--- src/rtl/tick_count_ctrl.sv ---
// Prescaled modulo-N tick counter with start/stop/clear control.
// Counts ticks of DIV clk cycles; continuous wrap or one-shot stop.
module tick_count_ctrl #(
  parameter int DIV = 50_000_000,
  parameter int W   = 4
) (
  input  logic         clk,
  input  logic         rst,
  input  logic         start,
  input  logic         stop,
  input  logic         clr,
  input  logic         oneshot,
  input  logic [W-1:0] mod_n,
  output logic [W-1:0] q,
  output logic         tick,
  output logic         wrap,
  output logic         running,
  output logic         done
);

  localparam int PW = $clog2(DIV);
  localparam logic [PW-1:0] PRE_TC = PW'(DIV - 1);

  typedef enum logic [1:0] {
    IDLE,
    RUN,
    PAUSE,
    DONE
  } state_t;

  state_t         state;
  logic [PW-1:0]  pre;
  logic [W-1:0]   tc;
  logic           os;

  assign running = (state == RUN);
  assign done    = (state == DONE);

  always_ff @(posedge clk) begin
    if (rst) begin
      state <= IDLE;
      pre   <= '0;
      q     <= '0;
      tick  <= 1'b0;
      wrap  <= 1'b0;
      tc    <= '0;
      os    <= 1'b0;
    end else begin
      tick <= 1'b0;
      wrap <= 1'b0;
      if (clr) begin
        state <= IDLE;
        q     <= '0;
        pre   <= '0;
      end else if (stop) begin
        // stop masks a coincident start; only RUN reacts
        if (state == RUN) state <= PAUSE;
      end else if (start && (state == IDLE || state == DONE)) begin
        state <= RUN;
        q     <= '0;
        pre   <= '0;
        tc    <= mod_n - W'(1);
        os    <= oneshot;
      end else if (start && state == PAUSE) begin
        state <= RUN;
      end else if (state == RUN) begin
        if (pre == PRE_TC) begin
          pre  <= '0;
          tick <= 1'b1;
          if (q == tc) begin
            wrap <= 1'b1;
            if (os) state <= DONE;
            else    q     <= '0;
          end else begin
            q <= q + W'(1);
          end
        end else begin
          pre <= pre + PW'(1);
        end
      end
    end
  end

endmodule

--- config.mk ---
export PLATFORM = asap7
export DESIGN_NAME = tick_count_ctrl
export DESIGN_NICKNAME = d
export VERILOG_FILES = /design/src/rtl/tick_count_ctrl.sv
export SDC_FILE = /design/constraint.sdc
export NUM_CORES = 1
export LEC_CHECK = 0
export BUFFER_PORTS_ARGS = -buffer_cell BUFx2_ASAP7_75t_R
export CORE_UTILIZATION = 55
export CORNER = BC
export DETAILED_ROUTE_END_ITERATION = 16
export PLACE_DENSITY = 0.75
export SLEW_MARGIN = 20
export SYNTH_ARGS = -nofsm -noshare
export SYNTH_HDL_FRONTEND = slang
export SYNTH_SLANG_ARGS = --single-unit
--- constraint.sdc ---
# times in ps, capacitances in fF
create_clock -name clk -period 380 [get_ports clk]
set_input_delay 76 -clock clk [delete_from_list [all_inputs] [get_ports clk]]
set_output_delay 76 -clock clk [all_outputs]
set_load 0.5 [all_outputs]
* Yosys cells after proc, flatten, opt, wreduce, memory -nomap -nowiden
Cells that the tools add are included.
** Operators by class
- Bitwise operators :: 4
- Reduce and logical (&&, ||, !) cells :: 17
- Add/sub/neg operators :: 3
- Multiplexer cells :: 20
- Equal/unequal tests :: 8
** Operators by type and width (number)
- two-way mux 26 bit :: 4
- adder 26 x 1 -> 26 bit, second input constant :: 1
- equality test 26 bit, second input constant :: 1
- two-way mux 4 bit :: 6
- two-way mux 2 bit :: 8
- nonzero test 4 bit :: 3
- AND reduction 5 bit :: 2
- OR reduction 7 bit :: 1
- AND reduction 3 bit :: 2
- OR reduction 6 bit :: 1
- adder 4 x 1 -> 4 bit, second input constant :: 1
- equality test 2 bit, second input constant :: 2
- equality test 4 bit :: 1
- NOT 1 bit :: 4
- nonzero test 2 bit :: 2
- subtractor 4 x 1 -> 4 bit, second input constant :: 1
- != test 3 bit, second input constant :: 1
- nonzero test 3 bit :: 1
- equality test 2 x 1 -> 1 bit, second input constant :: 1
- logical AND 1 bit :: 2
- zero test 2 bit :: 1
- two-way mux 1 bit :: 2
- != test 2 x 1 -> 1 bit, second input constant :: 1
- != test 2 bit, second input constant :: 1
- other kinds (2) :: 2
** Storage, ports and cells
- Input bits :: 10
- Output and inout port bits :: 8
- Word-level logic and storage cells :: 59
- Register bits :: 39

* Longest topological paths before layout
Gate-level depths: netlist (run 1).
- Depth after elaboration :: 7
- Mapped depth :: 7
- Mapped depth without buffers :: 5

* Least setup slack after synthesis (run 1)
OpenSTA, ideal clock, no wires.
- Path type :: input -> register
- Start :: input start
- End :: register pre[12]
- Data required time :: 364.8 ps
- Arrival :: 203.8 ps
- Stages :: 5
- Slack :: 161.0 ps
- Setup time :: 15.2 ps
- Cell sequence :: INVx1 -> MAJx2 -> OR5x1 -> XOR2x2 -> AND3x2
** On the way
- Word-level cells in the longest chain between the ends :: 3
- Elaborated cells between the ends (all ways) :: 6
** Ends and longest elaborated chain
- start, declared :: RTL line 9 : input logic start,
- logical AND 1 bit (on tied branches) :: RTL line 58, 64
- != test 2 bit (no source line) or nonzero test 2 bit (tied branches)
- AND reduction 3 bit (no source line)
- end signal, assigned :: RTL line 78 : pre <= pre + PW'(1);
- end, declared :: RTL line 32 : logic [PW-1:0] pre;
Parallel ways exist; a longest one is shown, timed or not.
A chain may end at the register's enable or synchronous reset.

* Worst setup path after layout (run 1)
- Start :: register pre[3]
- End :: register pre[25]
** On the way
- Word-level cells in the longest chain between the ends :: 5
- Elaborated cells between the ends (all ways) :: 6
** Ends and longest elaborated chain
- adder 26 x 1 -> 26 bit or equality test 26 bit (tied branches) :: RTL line 78, 67
- two-way mux 26 bit * :: RTL line 67 : if (pre == PRE_TC) begin
- two-way mux 26 bit * :: RTL line 66 : end else if (state == RUN) begin
- two-way mux 26 bit * :: RTL line 64 : end else if (start && state == PAUSE) begin
- two-way mux 26 bit * :: RTL line 58 : end else if (start && (state == IDLE || state == DONE)) begin
Mark *: on every way between the ends. The rest lies on a longest branch, timed or not. The select of a mux whose other input is x is not followed.

==> results of run 1 <==
-- power groups by stage --
stage	clock network [mW]	registers (mW)	logic (mW)
2_1_floorplan	0	0.163	0.0192
3_3_place_gp	0	0.163	0.0229
3_5_place_dp	0	0.163	0.0230
4_1_cts	0.0926	0.157	0.0231
5_1_grt	0.0970	0.157	0.0242
6_report	0.0922	0.157	0.0231
-- cell usage after synthesis --
cell / instances
OR4x1_ASAP7_75t_R: 10
MAJx2_ASAP7_75t_R: 1
OA21x2_ASAP7_75t_R: 5
AO31x2_ASAP7_75t_R: 7
INVx1_ASAP7_75t_R: 27
AO21x1_ASAP7_75t_R: 7
AND4x1_ASAP7_75t_R: 14
AND3x2_ASAP7_75t_R: 3
OAI21x1_ASAP7_75t_R: 8
OA31x2_ASAP7_75t_R: 1
XNOR2x2_ASAP7_75t_R: 7
BUFx2_ASAP7_75t_R: 11
NOR3x1_ASAP7_75t_R: 3
AND3x1_ASAP7_75t_R: 14
AND4x2_ASAP7_75t_R: 8
NOR2x1_ASAP7_75t_R: 12
OR3x4_ASAP7_75t_R: 1
AO211x2_ASAP7_75t_R: 3
AND2x2_ASAP7_75t_R: 12
OR5x1_ASAP7_75t_R: 8
OR3x1_ASAP7_75t_R: 10
BUFx6f_ASAP7_75t_R: 3
NAND2x1_ASAP7_75t_R: 13
OA211x2_ASAP7_75t_R: 10
XOR2x2_ASAP7_75t_R: 8
OR4x2_ASAP7_75t_R: 4
DFFHQNx1_ASAP7_75t_R: 39
AO21x2_ASAP7_75t_R: 1
AND5x1_ASAP7_75t_R: 5
OR2x2_ASAP7_75t_R: 10
OR3x2_ASAP7_75t_R: 1
-- layer usage --
| metal | wire [um] | global-route usage, % | vias up |
|---|---|---|---|
| M7 | 0 | 0 | - |
| M6 | 0 | 0 | 0 |
| M5 | 12 | 1.64 | 0 |
| M4 | 36 | 1.90 | 18 |
| M3 | 286 | 15.4 | 103 |
| M2 | 254 | 17.7 | 1328 |
| M1 | - | - | 984 |
-- logic make-up after synthesis --
family | Yosys count | synth area share (%)
adders and majority gates | 1 | 0.377
and+or+nand+nor | 128 | 36.2
AOI/OAI and AO/OA | 42 | 16.9
buffers and inverters | 41 | 6.95
xor gates and xnor gates | 15 | 6.91
DFF | 39 | 32.7
-- registers in the layout (all words and copies together) (netlist names) --
signal	flops
pre	26
q	4
tc	4
state	2
os	1
tick	1
wrap	1
-- worst max-delay path by stage --
stage          startpoint       to  slack (ps)  depth (start not counted)
4_1_cts            pre[3]  pre[25]         145                          5
3_5_place_dp        start  pre[25]         122                          6
6_report           pre[3]  pre[25]         141                          5
3_3_place_gp        start  pre[25]         123                          6
2_1_floorplan       start  pre[12]         161                          5
5_1_grt            pre[3]  pre[25]         138                          5
-- final cells by class --
class | count | area share [%]
multi-input cells | 186 | 56.3
flip-flops and latches | 39 | 30.5
well taps | 58 | 4.53
repair buffers | 18 | 3.56
inverters | 27 | 3.17
clock buffers | 7 | 1.92
-- through the flow --
stage / setup slack [ps] / std cells / hold WS, ps / area, sq um
4_1_cts: 145 / 335 / 48.3 / 37.3
3_3_place_gp: 123 / 328 / 47.0 / 36.6
6_report: 141 / 335 / 48.3 / 37.3
5_1_grt: 138 / 335 / 50.6 / 37.3
3_5_place_dp: 122 / 328 / 47.8 / 36.6
2_1_floorplan: 161 / 266 / 45.5 / 34.8
-- critical path: stages (launching register included) --
cell and delay, ps:
DFFHQNx1_ASAP7_75t_R 50, OR4x1_ASAP7_75t_R 35, OR3x2_ASAP7_75t_R 33, NOR3x1_ASAP7_75t_R 48, AND5x1_ASAP7_75t_R 39, OA211x2_ASAP7_75t_R 20
==> results summary, run 1 <==
The run finished with clean final reports. The total power density per cell area came out at 7300 nW/um^2. The kind of capture point of the worst setup path is a register. Along the worst path, the maximum fanout reaches 14.

The shortest period the worst path allows is 239 ps. The buffer count from post-CTS setup fixing came out at 0. The worst hold path begins at pre[1]. The sort of element at the start of the critical path is a register. The number of synthesis warnings came out at 1. At the later pin of the worst-skew pair, clock insertion delay measures 39 ps.

The count of boundary I/O pins came out at 18. The post-cts gate resize count is 0. For hold timing, the worst endpoint is pre[1]. Of the total power, the clock network draws 33.9%.

The clock-pin slew on the worst setup and hold paths is 26 ps. Once detail routing completed, the nets flagged for antenna violations numbered 0. After synthesis, the cell types taking the most area are DFFHQNx1_ASAP7_75t_R 33%, AO31x2_ASAP7_75t_R 4.7%, AND4x1_ASAP7_75t_R 4.1%.

The routed length per placed instance came out at 1.76 um. Power comes to 0.272 mW. The layout has 356 filler cells. The via count of the routed design came out at 2433. Synthesis produced a netlist with a net count of 276.

The cell internal power dissipation came out at 0.208 mW. The number of cells on the worst reg-to-reg path is 5. The number of clock buffers inserted by TritonCTS came out at 5. Dividing the detail-routed via count by the number of cells gives 7.26. The wire length of the first global-routing pass is 1.00 mm.

The worst-case IR drop observed on VDD is 2.11 mV. The number of hold violations in the final report is 0. The part of the cycle the worst path needs came out at 62.8%. The data required time of the critical path is 410 ps. The number of global-route vias before repair came out at 2307. The first detailed-routing pass took 3 iterations. The cell area after synthesis is 34.8 sq um. After floorplanning, the core was sized to cover 61.7 sq um. The initial standard-cell utilization of the core came out at 56.4%. The arrival time reported for the critical path endpoint is 269 ps. The fraction of power spent switching nets is 23.4%. The sum of overflow across all layers after global routing came out at 0. The storage element area came out at 11.4 sq um. The worst hold path passes through 2 cells. Cells with a size suffix above 1 make up 38.6% of the layout. The die boundary height is 9.95 um. The congestion estimate from routability-driven global placement came to 0.557. The floorplan step defined a die boundary enclosing 99.1 sq um. The antenna diode count is 0. The combinational share of power is 8.5%. For this run, the top clock speed supported by timing is 4190 MHz. The CTS tree is built. The number of cells produced by synthesis came out at 266.

The top cell types in the final layout, fill and taps aside, are 39 x DFFHQNx1_ASAP7_75t_R, 27 x INVx1_ASAP7_75t_R, 22 x BUFx2_ASAP7_75t_R. The number of pins with negative max-slew slack in the final report came to 0. The number of sinks driven by the clock tree is 39. The first-iteration detailed-routing DRC count is 36. The most area-hungry cell type in the Yosys netlist is DFFHQNx1_ASAP7_75t_R. The number of hold buffers added after cts is 0.

The startpoint of the worst-slack reg-to-reg timing path is pre[3]. Setup violations remaining at the end of the flow were counted as 0. The maximum clock insertion buffer count is 2. The slew of the pin with the lowest slew margin is 103 ps. The synthesized area divided by synthesized cell count is 0.131 sq um. The count of standard-cell rows came out at 29. The post-DP HPWL came out at 437 um.

After detailed routing, the number of remaining DRC violations is 0. The root buffer cell chosen for the clock tree is BUFx2_ASAP7_75t_R. The maximum level of the CTS H-tree is 2. In the global route stage, overall resource usage came out at 7.60%. The proportion of synthesized chip area in sequential cells came out at 32.7%. The maximum number of pins on one net before global-route repair is 25. The number of input and output port buffers inserted came out at 17. The share of the synthesized area in the top cell type came out at 32.7%.

The analysis attributes to cell leakage a power of 22.7 nW. From left edge to right edge, the die measures 9.95 um. On the final layout, the worst clock skew is 4.48 ps. The type of the worst setup path is register to register. The final layout contains 287 nets. The area growth from synthesis to layout is 7.17%.

The library cell used most frequently in the layout, excluding fill and tap cells, is DFFHQNx1_ASAP7_75t_R. The post-route setup TNS came out at 0 ps. The net switching power of the design came out at 0.0638 mW. The relative slew slack is 67.8%. Across the run, the number of max-cap violations was 0. The final core utilization is 60.4%. The part of the power in registers came out at 57.6%. The worst-case register-to-register setup slack came out at 141 ps. The number of distinct library cell variants in the gate-level netlist after synthesis is 31.

The post-synthesis sequential element count is 39. The worst hold path belongs to the class register to register. The area of the multi-input gates came out at 21.0 sq um. The capturing point of the worst reg2reg path is pre[25]. The total wirelength of the detailed-routed design came out at 590 um. Setup repair after global routing left no endpoint under its margin.
(Power assumes the default switching activity.)
==> run 2, diff against run 1 <==
- PLACE_DENSITY: 0.75 -> 0.78
- clock period: 380 -> 200 ps (I/O delays scaled with it)
==> run 2 against run 1 <==
Net effect: the flow now finishes with violations (setup timing); sequential power grew 90%; fmax grew 18%; combinational power grew 120%; global-route usage grew 0.95 points; largest power group is now clock.
==> results summary, run 2 (synthesized netlist as in run 1, its figures left out) <==
The total DRC errors in the routed layout was 0 (unchanged). The startpoint of the worst-slack reg-to-reg timing path is pre[3] (unchanged). The start point of the worst min-delay path is oneshot (was pre[1]). The total power draw came out at 0.660 mW (was 0.272 mW). The slew of the pin with the lowest slew margin came to 41.7 ps (was 103 ps). The count of cells along the worst hold path came out at 2 (unchanged). The maximum clock insertion buffer count is 2 (unchanged).

The total of endpoints with negative setup slack in the final report is 2 (was 0). The commonest non-fill, non-tap cell in the layout was BUFx3_ASAP7_75t_R (was DFFHQNx1_ASAP7_75t_R). The routed length per placed instance is 1.78 um (was 1.76 um). The maximum level of the CTS H-tree was 2 (unchanged). The maximum fanout encountered on the critical timing path is 6 (was 14). The clock root buffer master was BUFx2_ASAP7_75t_R (unchanged).

The fraction of layout instances using a drive strength above 1 came out at 47.7% (was 38.6%). The number of max-cap violations is 0 (unchanged). The least setup slack across all paths after layout came out at -2.16 ps (was 141 ps). The clock-pin slew on the worst setup and hold paths is 31 ps (was 26 ps). The static leakage was 30.2 nW (was 22.7 nW). Run status: finished, violations left (was finished, final reports clean). The final standard cell area without fillers is 42.2 sq um (was 37.3 sq um). The number of input and output port buffers inserted came to 17 (unchanged).

The arrival time reported for the critical path endpoint came out at 235 ps (was 269 ps). The count of boundary I/O pins is 18 (unchanged). The core box area is 61.7 sq um (unchanged). The insertion delay of the later-clocked pin in the worst-skew pair is 42 ps (was 39 ps). The number of hold violations in the final report is 0 (unchanged). The first-pass detailed-route iteration total came out at 3 (unchanged). The wire length of the first global-routing pass came out at 1.09 mm (was 1.00 mm). The number of cells on the worst reg-to-reg path came out at 6 (was 5). The maximum achievable frequency is 4950 MHz (was 4190 MHz). The cell area reported after detailed placement came to 40.5 sq um (was 36.6 sq um). The via count of the routed design came out at 2705 (was 2433). The sum of overflow across all layers after global routing came to 0 (unchanged).

The number of nets in the layout came to 332 (was 287). The post-DP HPWL is 512 um (was 437 um). The number of global-route vias before repair is 2491 (was 2307). The total wirelength of the detailed-routed design is 677 um (was 590 um). The data required time of the critical path came out at 233 ps (was 410 ps). The ratio of routed vias to standard cells came out at 7.10 (was 7.26). The first-iteration detailed-routing DRC count came out at 64 (was 36). The full die area came out at 99.1 sq um (unchanged). The kind of capture point of the worst setup path was a register (unchanged).

The number of clock buffers inserted by TritonCTS is 5 (unchanged). The number of antenna-violating nets in the routed design is 0 (unchanged). The maximum number of pins on one net before global-route repair was 14 (was 25).

The overall global routing resource usage was 8.55% (was 7.60%). The antenna diode count was 0 (unchanged). The sort of element at the start of the critical path was a register (unchanged). The relative slew slack came out at 87.0% (was 67.8%).

Commonest non-fill, non-tap cells in the layout: 43 x BUFx3_ASAP7_75t_R, 39 x DFFHQNx1_ASAP7_75t_R, 27 x INVx1_ASAP7_75t_R (was 39 x DFFHQNx1_ASAP7_75t_R, 27 x INVx1_ASAP7_75t_R, 22 x BUFx2_ASAP7_75t_R). The final reports fail on setup timing. The initial standard-cell utilization of the core came out at 56.4% (unchanged). The kind of path behind the tightest hold check is input port to register (was register to register). The total power density per cell area came out at 15600 nW/um^2 (was 7300 nW/um^2). The width of the die came out at 9.95 um (unchanged). The CTS tree is built (unchanged). The final worst clock skew is 4.65 ps (was 4.48 ps). The worst-case register-to-register setup slack came to -2 ps (was 141 ps). The capturing point of the worst reg2reg path is pre[13] (was pre[25]). The part of the cycle the worst path needs is 101% (was 62.8%). The count of standard-cell rows came out at 29 (unchanged). The number of pins with negative max-slew slack in the final report is 0 (unchanged). The last weighted congestion value of the routability-driven placer is 0.550 (was 0.557).

The number of sinks driven by the clock tree is 39 (unchanged). The die boundary height is 9.95 um (unchanged). The register with the most flip-flops is pre (unchanged).

The area growth from synthesis to layout is 21.2% (was 7.17%). The worst hold endpoint was os (was pre[1]). The type of the worst setup path is register to register (unchanged). The worst supply voltage drop on vdd came to 4.70 mV (was 2.11 mV). The flip-flop count of the largest register, all copies and words added is 26 (unchanged).

The shortest period the worst path allows was 202 ps (was 239 ps). Largest registers ranked by flip-flop count: pre: 26 flops, q: 4 flops, tc: 4 flops (unchanged). Unrepaired setup endpoints after global routing: true (was false).

The post-route worst hold slack came out at 17.7 ps (was 48.3 ps).
-- run 2: changes by cell type in the layout (fill, tap and decap cells not counted), sizes merged --
cell | before | now
BUF | 25 | 71
-- run 2: final cells by class --
| type | instances | area, sq um |
|---|---|---|
| multi-input cells | 186 | 21.0 |
| fillers | 347 | 19.6 |
| flip-flops and latches | 39 | 11.4 |
| repair buffers | 63 | 5.44 |
| well taps | 58 | 1.69 |
| clock buffers | 8 | 1.47 |
| inverters | 27 | 1.18 |
-- run 2: critical path: stages, from the launching register on --
cell and delay [ps]:
DFFHQNx1_ASAP7_75t_R 43, OR4x1_ASAP7_75t_R 30, OR3x2_ASAP7_75t_R 32, OR5x1_ASAP7_75t_R 40, BUFx3_ASAP7_75t_R 18, OAI21x1_ASAP7_75t_R 8
AND4x1_ASAP7_75t_R 21
-- run 2: metal layers --
metal	wire length, um	GRT usage (%)
M7	0	0
M6	0	0
M5	15	2.20
M4	43	1.99
M3	344	17.5
M2	273	19.5
-- run 2: worst max-delay path by stage --
stage	endpoint	slack, ps	cells after the start	from
after floorplan	pre[12]	-11	5	pre[0]
after global placement	pre[13]	0.4	6	pre[0]
after detailed placement	pre[13]	-1	6	pre[2]
after CTS	pre[13]	-1	6	pre[2]
after global routing	pre[13]	-7	6	pre[2]
final	pre[13]	-2	6	pre[3]
-- run 2: where the power goes --
part	internal, mW	leakage, nW	switching (mW)
clock	0.201	1.36	0.110
combinational	0.0254	22.5	0.0247
sequential	0.295	6.43	0.00284
total	0.521	30.2	0.138
-- run 2: per-stage QoR --
stage / setup slack, ps / util, % / setup TNS (ps) / std cells
2_1_floorplan: -11.0 / - / -36.6 / 266
3_3_place_gp: 0.418 / 65.6 / 0 / 371
3_5_place_dp: -1.20 / 65.6 / -1.20 / 371
4_1_cts: -1.40 / 68.0 / -1.40 / 379
5_1_grt: -6.83 / 68.3 / -18.0 / 381
6_report: -2.16 / 68.3 / -2.56 / 381
-- run 2: what timing repair did --
| item | 4_1_cts | 5_1_grt |
|---|---|---|
| endpoints found under the setup margin | 2 | 9 |
| hold buffers | 0 | 0 |
| pin swaps | 4 | 2 |
| setup buffers | 0 | 2 |
| gates resized for setup | 0 | 1 |
==> run 3, diff against run 2 <==
- PLACE_DENSITY: 0.78 -> default
- PLACE_DENSITY_LB_ADDON: default -> 0.3
==> run 3 against run 2 <==
Net effect: the flow now finishes without violations; worst hold slack worse by 0.75 ps; global-route usage grew 0.063 points; register-to-register slack gained 5 ps; die area unchanged; combinational power about the same; via count down 3.2%; non-clock buffer count is 4 lower; clock power is 32% lower; first-iteration DRC count is the same; critical path type unchanged.
==> results summary, run 3 (synthesized netlist as in run 1, its figures left out) <==
Run status: finished, final reports clean (was finished, violations left). The data required time of the critical path came out at 235 ps (was 233 ps). The count of boundary I/O pins came out at 18 (unchanged). The part of the cycle the worst path needs is 98.7% (was 101%).

The sort of element at the start of the critical path is a register (unchanged). The launching element of the worst setup path is pre[0] (was pre[3]). The antenna diode count is 0 (unchanged).

The initial standard-cell utilization of the core came out at 56.4% (unchanged). The number of antenna-violating nets in the routed design is 0 (unchanged). The total wirelength of the detailed-routed design is 652 um (was 677 um). Largest registers ranked by flip-flop count: pre: 26 flops, q: 4 flops, tc: 4 flops (unchanged).

The worst hold endpoint was os (unchanged). The number of max-cap violations came out at 0 (unchanged). The commonest non-fill, non-tap cell in the layout is DFFHQNx1_ASAP7_75t_R (was BUFx3_ASAP7_75t_R).

The startpoint of the worst-slack reg-to-reg timing path is pre[0] (was pre[3]). The routed length per placed instance is 1.73 um (was 1.78 um). The number of pins with negative max-slew slack in the final report is 0 (unchanged). The number of cells on the worst reg-to-reg path came out at 6 (unchanged). The library cell contributing the largest single delay on the critical path is DFFHQNx1_ASAP7_75t_R (unchanged). The number of hold buffers added after cts came out at 0 (unchanged). The buffering stage count on the worst path with inverters included came out at 1 (unchanged). The fraction of layout instances using a drive strength above 1 came out at 47.0% (was 47.7%). The worst slack at placement came to -1.22 ps (was -1.20 ps). The total DRC errors in the routed layout came to 0 (unchanged). The count of cells along the worst hold path is 2 (unchanged). The relative slew slack came out at 87.4% (was 87.0%). Unrepaired setup endpoints after global routing: true (unchanged). The count of standard-cell rows is 29 (unchanged).

The post-route setup TNS is 0 ps (was -2.56 ps). The worst supply voltage drop on vdd came out at 6.10 mV (was 4.70 mV). The wire length of the first global-routing pass is 1.10 mm (was 1.09 mm). Worst path cell trace: OR4x1 > OR3x2 > OR5x1 > BUFx3 > OAI21x1 > AND4x1 (unchanged). The number of input and output port buffers inserted came to 17 (unchanged). The die boundary height is 9.95 um (unchanged). The number of sinks driven by the clock tree came out at 39 (unchanged). The buffer count from post-CTS setup fixing is 0 (unchanged). The CTS tree is built (unchanged). The final worst clock skew came out at 3.97 ps (was 4.65 ps). The family with the most delay on the worst path was simple AND/OR/NAND/NOR gates (unchanged).

The register with the most flip-flops is pre (unchanged). The capturing point of the worst reg2reg path was pre[13] (unchanged). The worst-case register-to-register setup slack is 3 ps (was -2 ps). The slew of the pin with the lowest slew margin came out at 40.2 ps (was 41.7 ps).

The least setup slack across all paths after layout came out at 2.52 ps (was -2.16 ps). The kind of path behind the tightest hold check is input port to register (unchanged). The total power density per cell area came out at 13600 nW/um^2 (was 15600 nW/um^2).

The maximum number of pins on one net before global-route repair came out at 14 (unchanged). The area growth from synthesis to layout came out at 18.9% (was 21.2%). The cell area reported after detailed placement came out at 40.4 sq um (was 40.5 sq um).

The post-cts gate resize count was 0 (unchanged). The number of global-route vias before repair is 2521 (was 2491). The clock-pin slew on the worst setup and hold paths is 30 ps (was 31 ps).

The first-pass detailed-route iteration total is 4 (was 3). The last weighted congestion value of the routability-driven placer is 0.568 (was 0.550). The clock root buffer master is BUFx2_ASAP7_75t_R (unchanged).

The sum of overflow across all layers after global routing is 0 (unchanged). The number of hold violations in the final report is 0 (unchanged). The flip-flop count of the largest register, all copies and words added is 26 (unchanged). The start point of the worst min-delay path is oneshot (unchanged). The first-iteration detailed-routing DRC count is 64 (unchanged). The maximum fanout encountered on the critical timing path came out at 6 (unchanged). The maximum clock insertion buffer count is 2 (unchanged).

The ratio of routed vias to standard cells was 6.94 (was 7.10). The full die area is 99.1 sq um (unchanged). Commonest non-fill, non-tap cells in the layout: 39 x DFFHQNx1_ASAP7_75t_R, 38 x BUFx3_ASAP7_75t_R, 27 x INVx1_ASAP7_75t_R (was 43 x BUFx3_ASAP7_75t_R, 39 x DFFHQNx1_ASAP7_75t_R, 27 x INVx1_ASAP7_75t_R). The number of nets in the layout is 328 (was 332). The delay of the slowest critical-path stage is 41 ps (was 43 ps). The core box area came to 61.7 sq um (unchanged). The static leakage is 29.2 nW (was 30.2 nW). The total of endpoints with negative setup slack in the final report is 0 (was 2). The shortest period the worst path allows is 197 ps (was 202 ps). The via count of the routed design came out at 2618 (was 2705). The width of the die came to 9.95 um (unchanged). The overall global routing resource usage came to 8.61% (was 8.55%). The maximum achievable frequency came out at 5060 MHz (was 4950 MHz).

The maximum level of the CTS H-tree is 2 (unchanged). The final standard cell area without fillers came out at 41.4 sq um (was 42.2 sq um). The arrival time reported for the critical path endpoint was 233 ps (was 235 ps). The type of the worst setup path is register to register (unchanged). The insertion delay of the later-clocked pin in the worst-skew pair came out at 41 ps (was 42 ps). The post-DP HPWL came out at 517 um (was 512 um). The kind of capture point of the worst setup path was a register (unchanged). The number of clock buffers inserted by TritonCTS is 5 (unchanged).
==> run 3: changes by cell type in the layout (fill, tap and decap cells not counted) <==
cell                previous run  this run
BUFx6f_ASAP7_75t_R             3         4
BUFx12_ASAP7_75t_R             1         0
BUFx3_ASAP7_75t_R             43        38
BUFx24_ASAP7_75t_R             2         1
INVx3_ASAP7_75t_R              0         2
==> run 3: worst max path at each step <==
stage | slack [ps] | endpoint | depth (start not counted)
final | 3 | pre[13] | 6
after detailed placement | -1 | pre[13] | 6
after floorplan | -11 | pre[12] | 5
after CTS | 2 | pre[13] | 6
after global routing | -3 | pre[13] | 6
after global placement | 0.6 | pre[13] | 6
==> run 3: power breakdown <==
group / switching, mW / leakage, nW / internal (mW)
sequential: 0.00264 / 6.43 / 0.295
combinational: 0.0244 / 22.0 / 0.0258
clock: 0.107 / 0.772 / 0.106
total: 0.134 / 29.2 / 0.427
==> run 3: worst reg2reg max path: cells and delay by family, from the launching register on <==
kind / cells / stage delay [ps]
buf+inv: 1 / 18
simple gates: 4 / 125
flops: 1 / 41
compound gates: 1 / 8
==> run 3: per-layer routing <==
metal  share of wire, %  track usage (%)  routed length (um)  up-vias
M6                    0                0                   0        0
M5                  3.1             2.59                  20        0
M1                    -                -                   -     1067
M7                    0                0                   0        -
M2                   42             19.4                 274     1406
M4                  6.6             2.07                  43       22
M3                   48             17.6                 314      123
==> run 3: cell type report <==
class,count,area [sq um]
multi-input cells,186,21.0
well taps,58,1.69
inverters,27,1.18
clock inverters,2,0.146
repair buffers,59,5.15
clock buffers,6,0.802
flip-flops and latches,39,11.4
fillers,313,20.4
==> run 3: stage by stage <==
| stage | instances | hold WS (ps) | util (%) | power (mW) |
|---|---|---|---|---|
| 2_1_floorplan | 266 | 45.5 | - | 0.346 |
| 6_report | 377 | 17.0 | 67.0 | 0.561 |
| 4_1_cts | 377 | 16.0 | 67.0 | 0.563 |
| 3_3_place_gp | 369 | 51.7 | 65.4 | 0.359 |
| 3_5_place_dp | 369 | 51.3 | 65.4 | 0.360 |
| 5_1_grt | 377 | 14.2 | 67.0 | 0.574 |
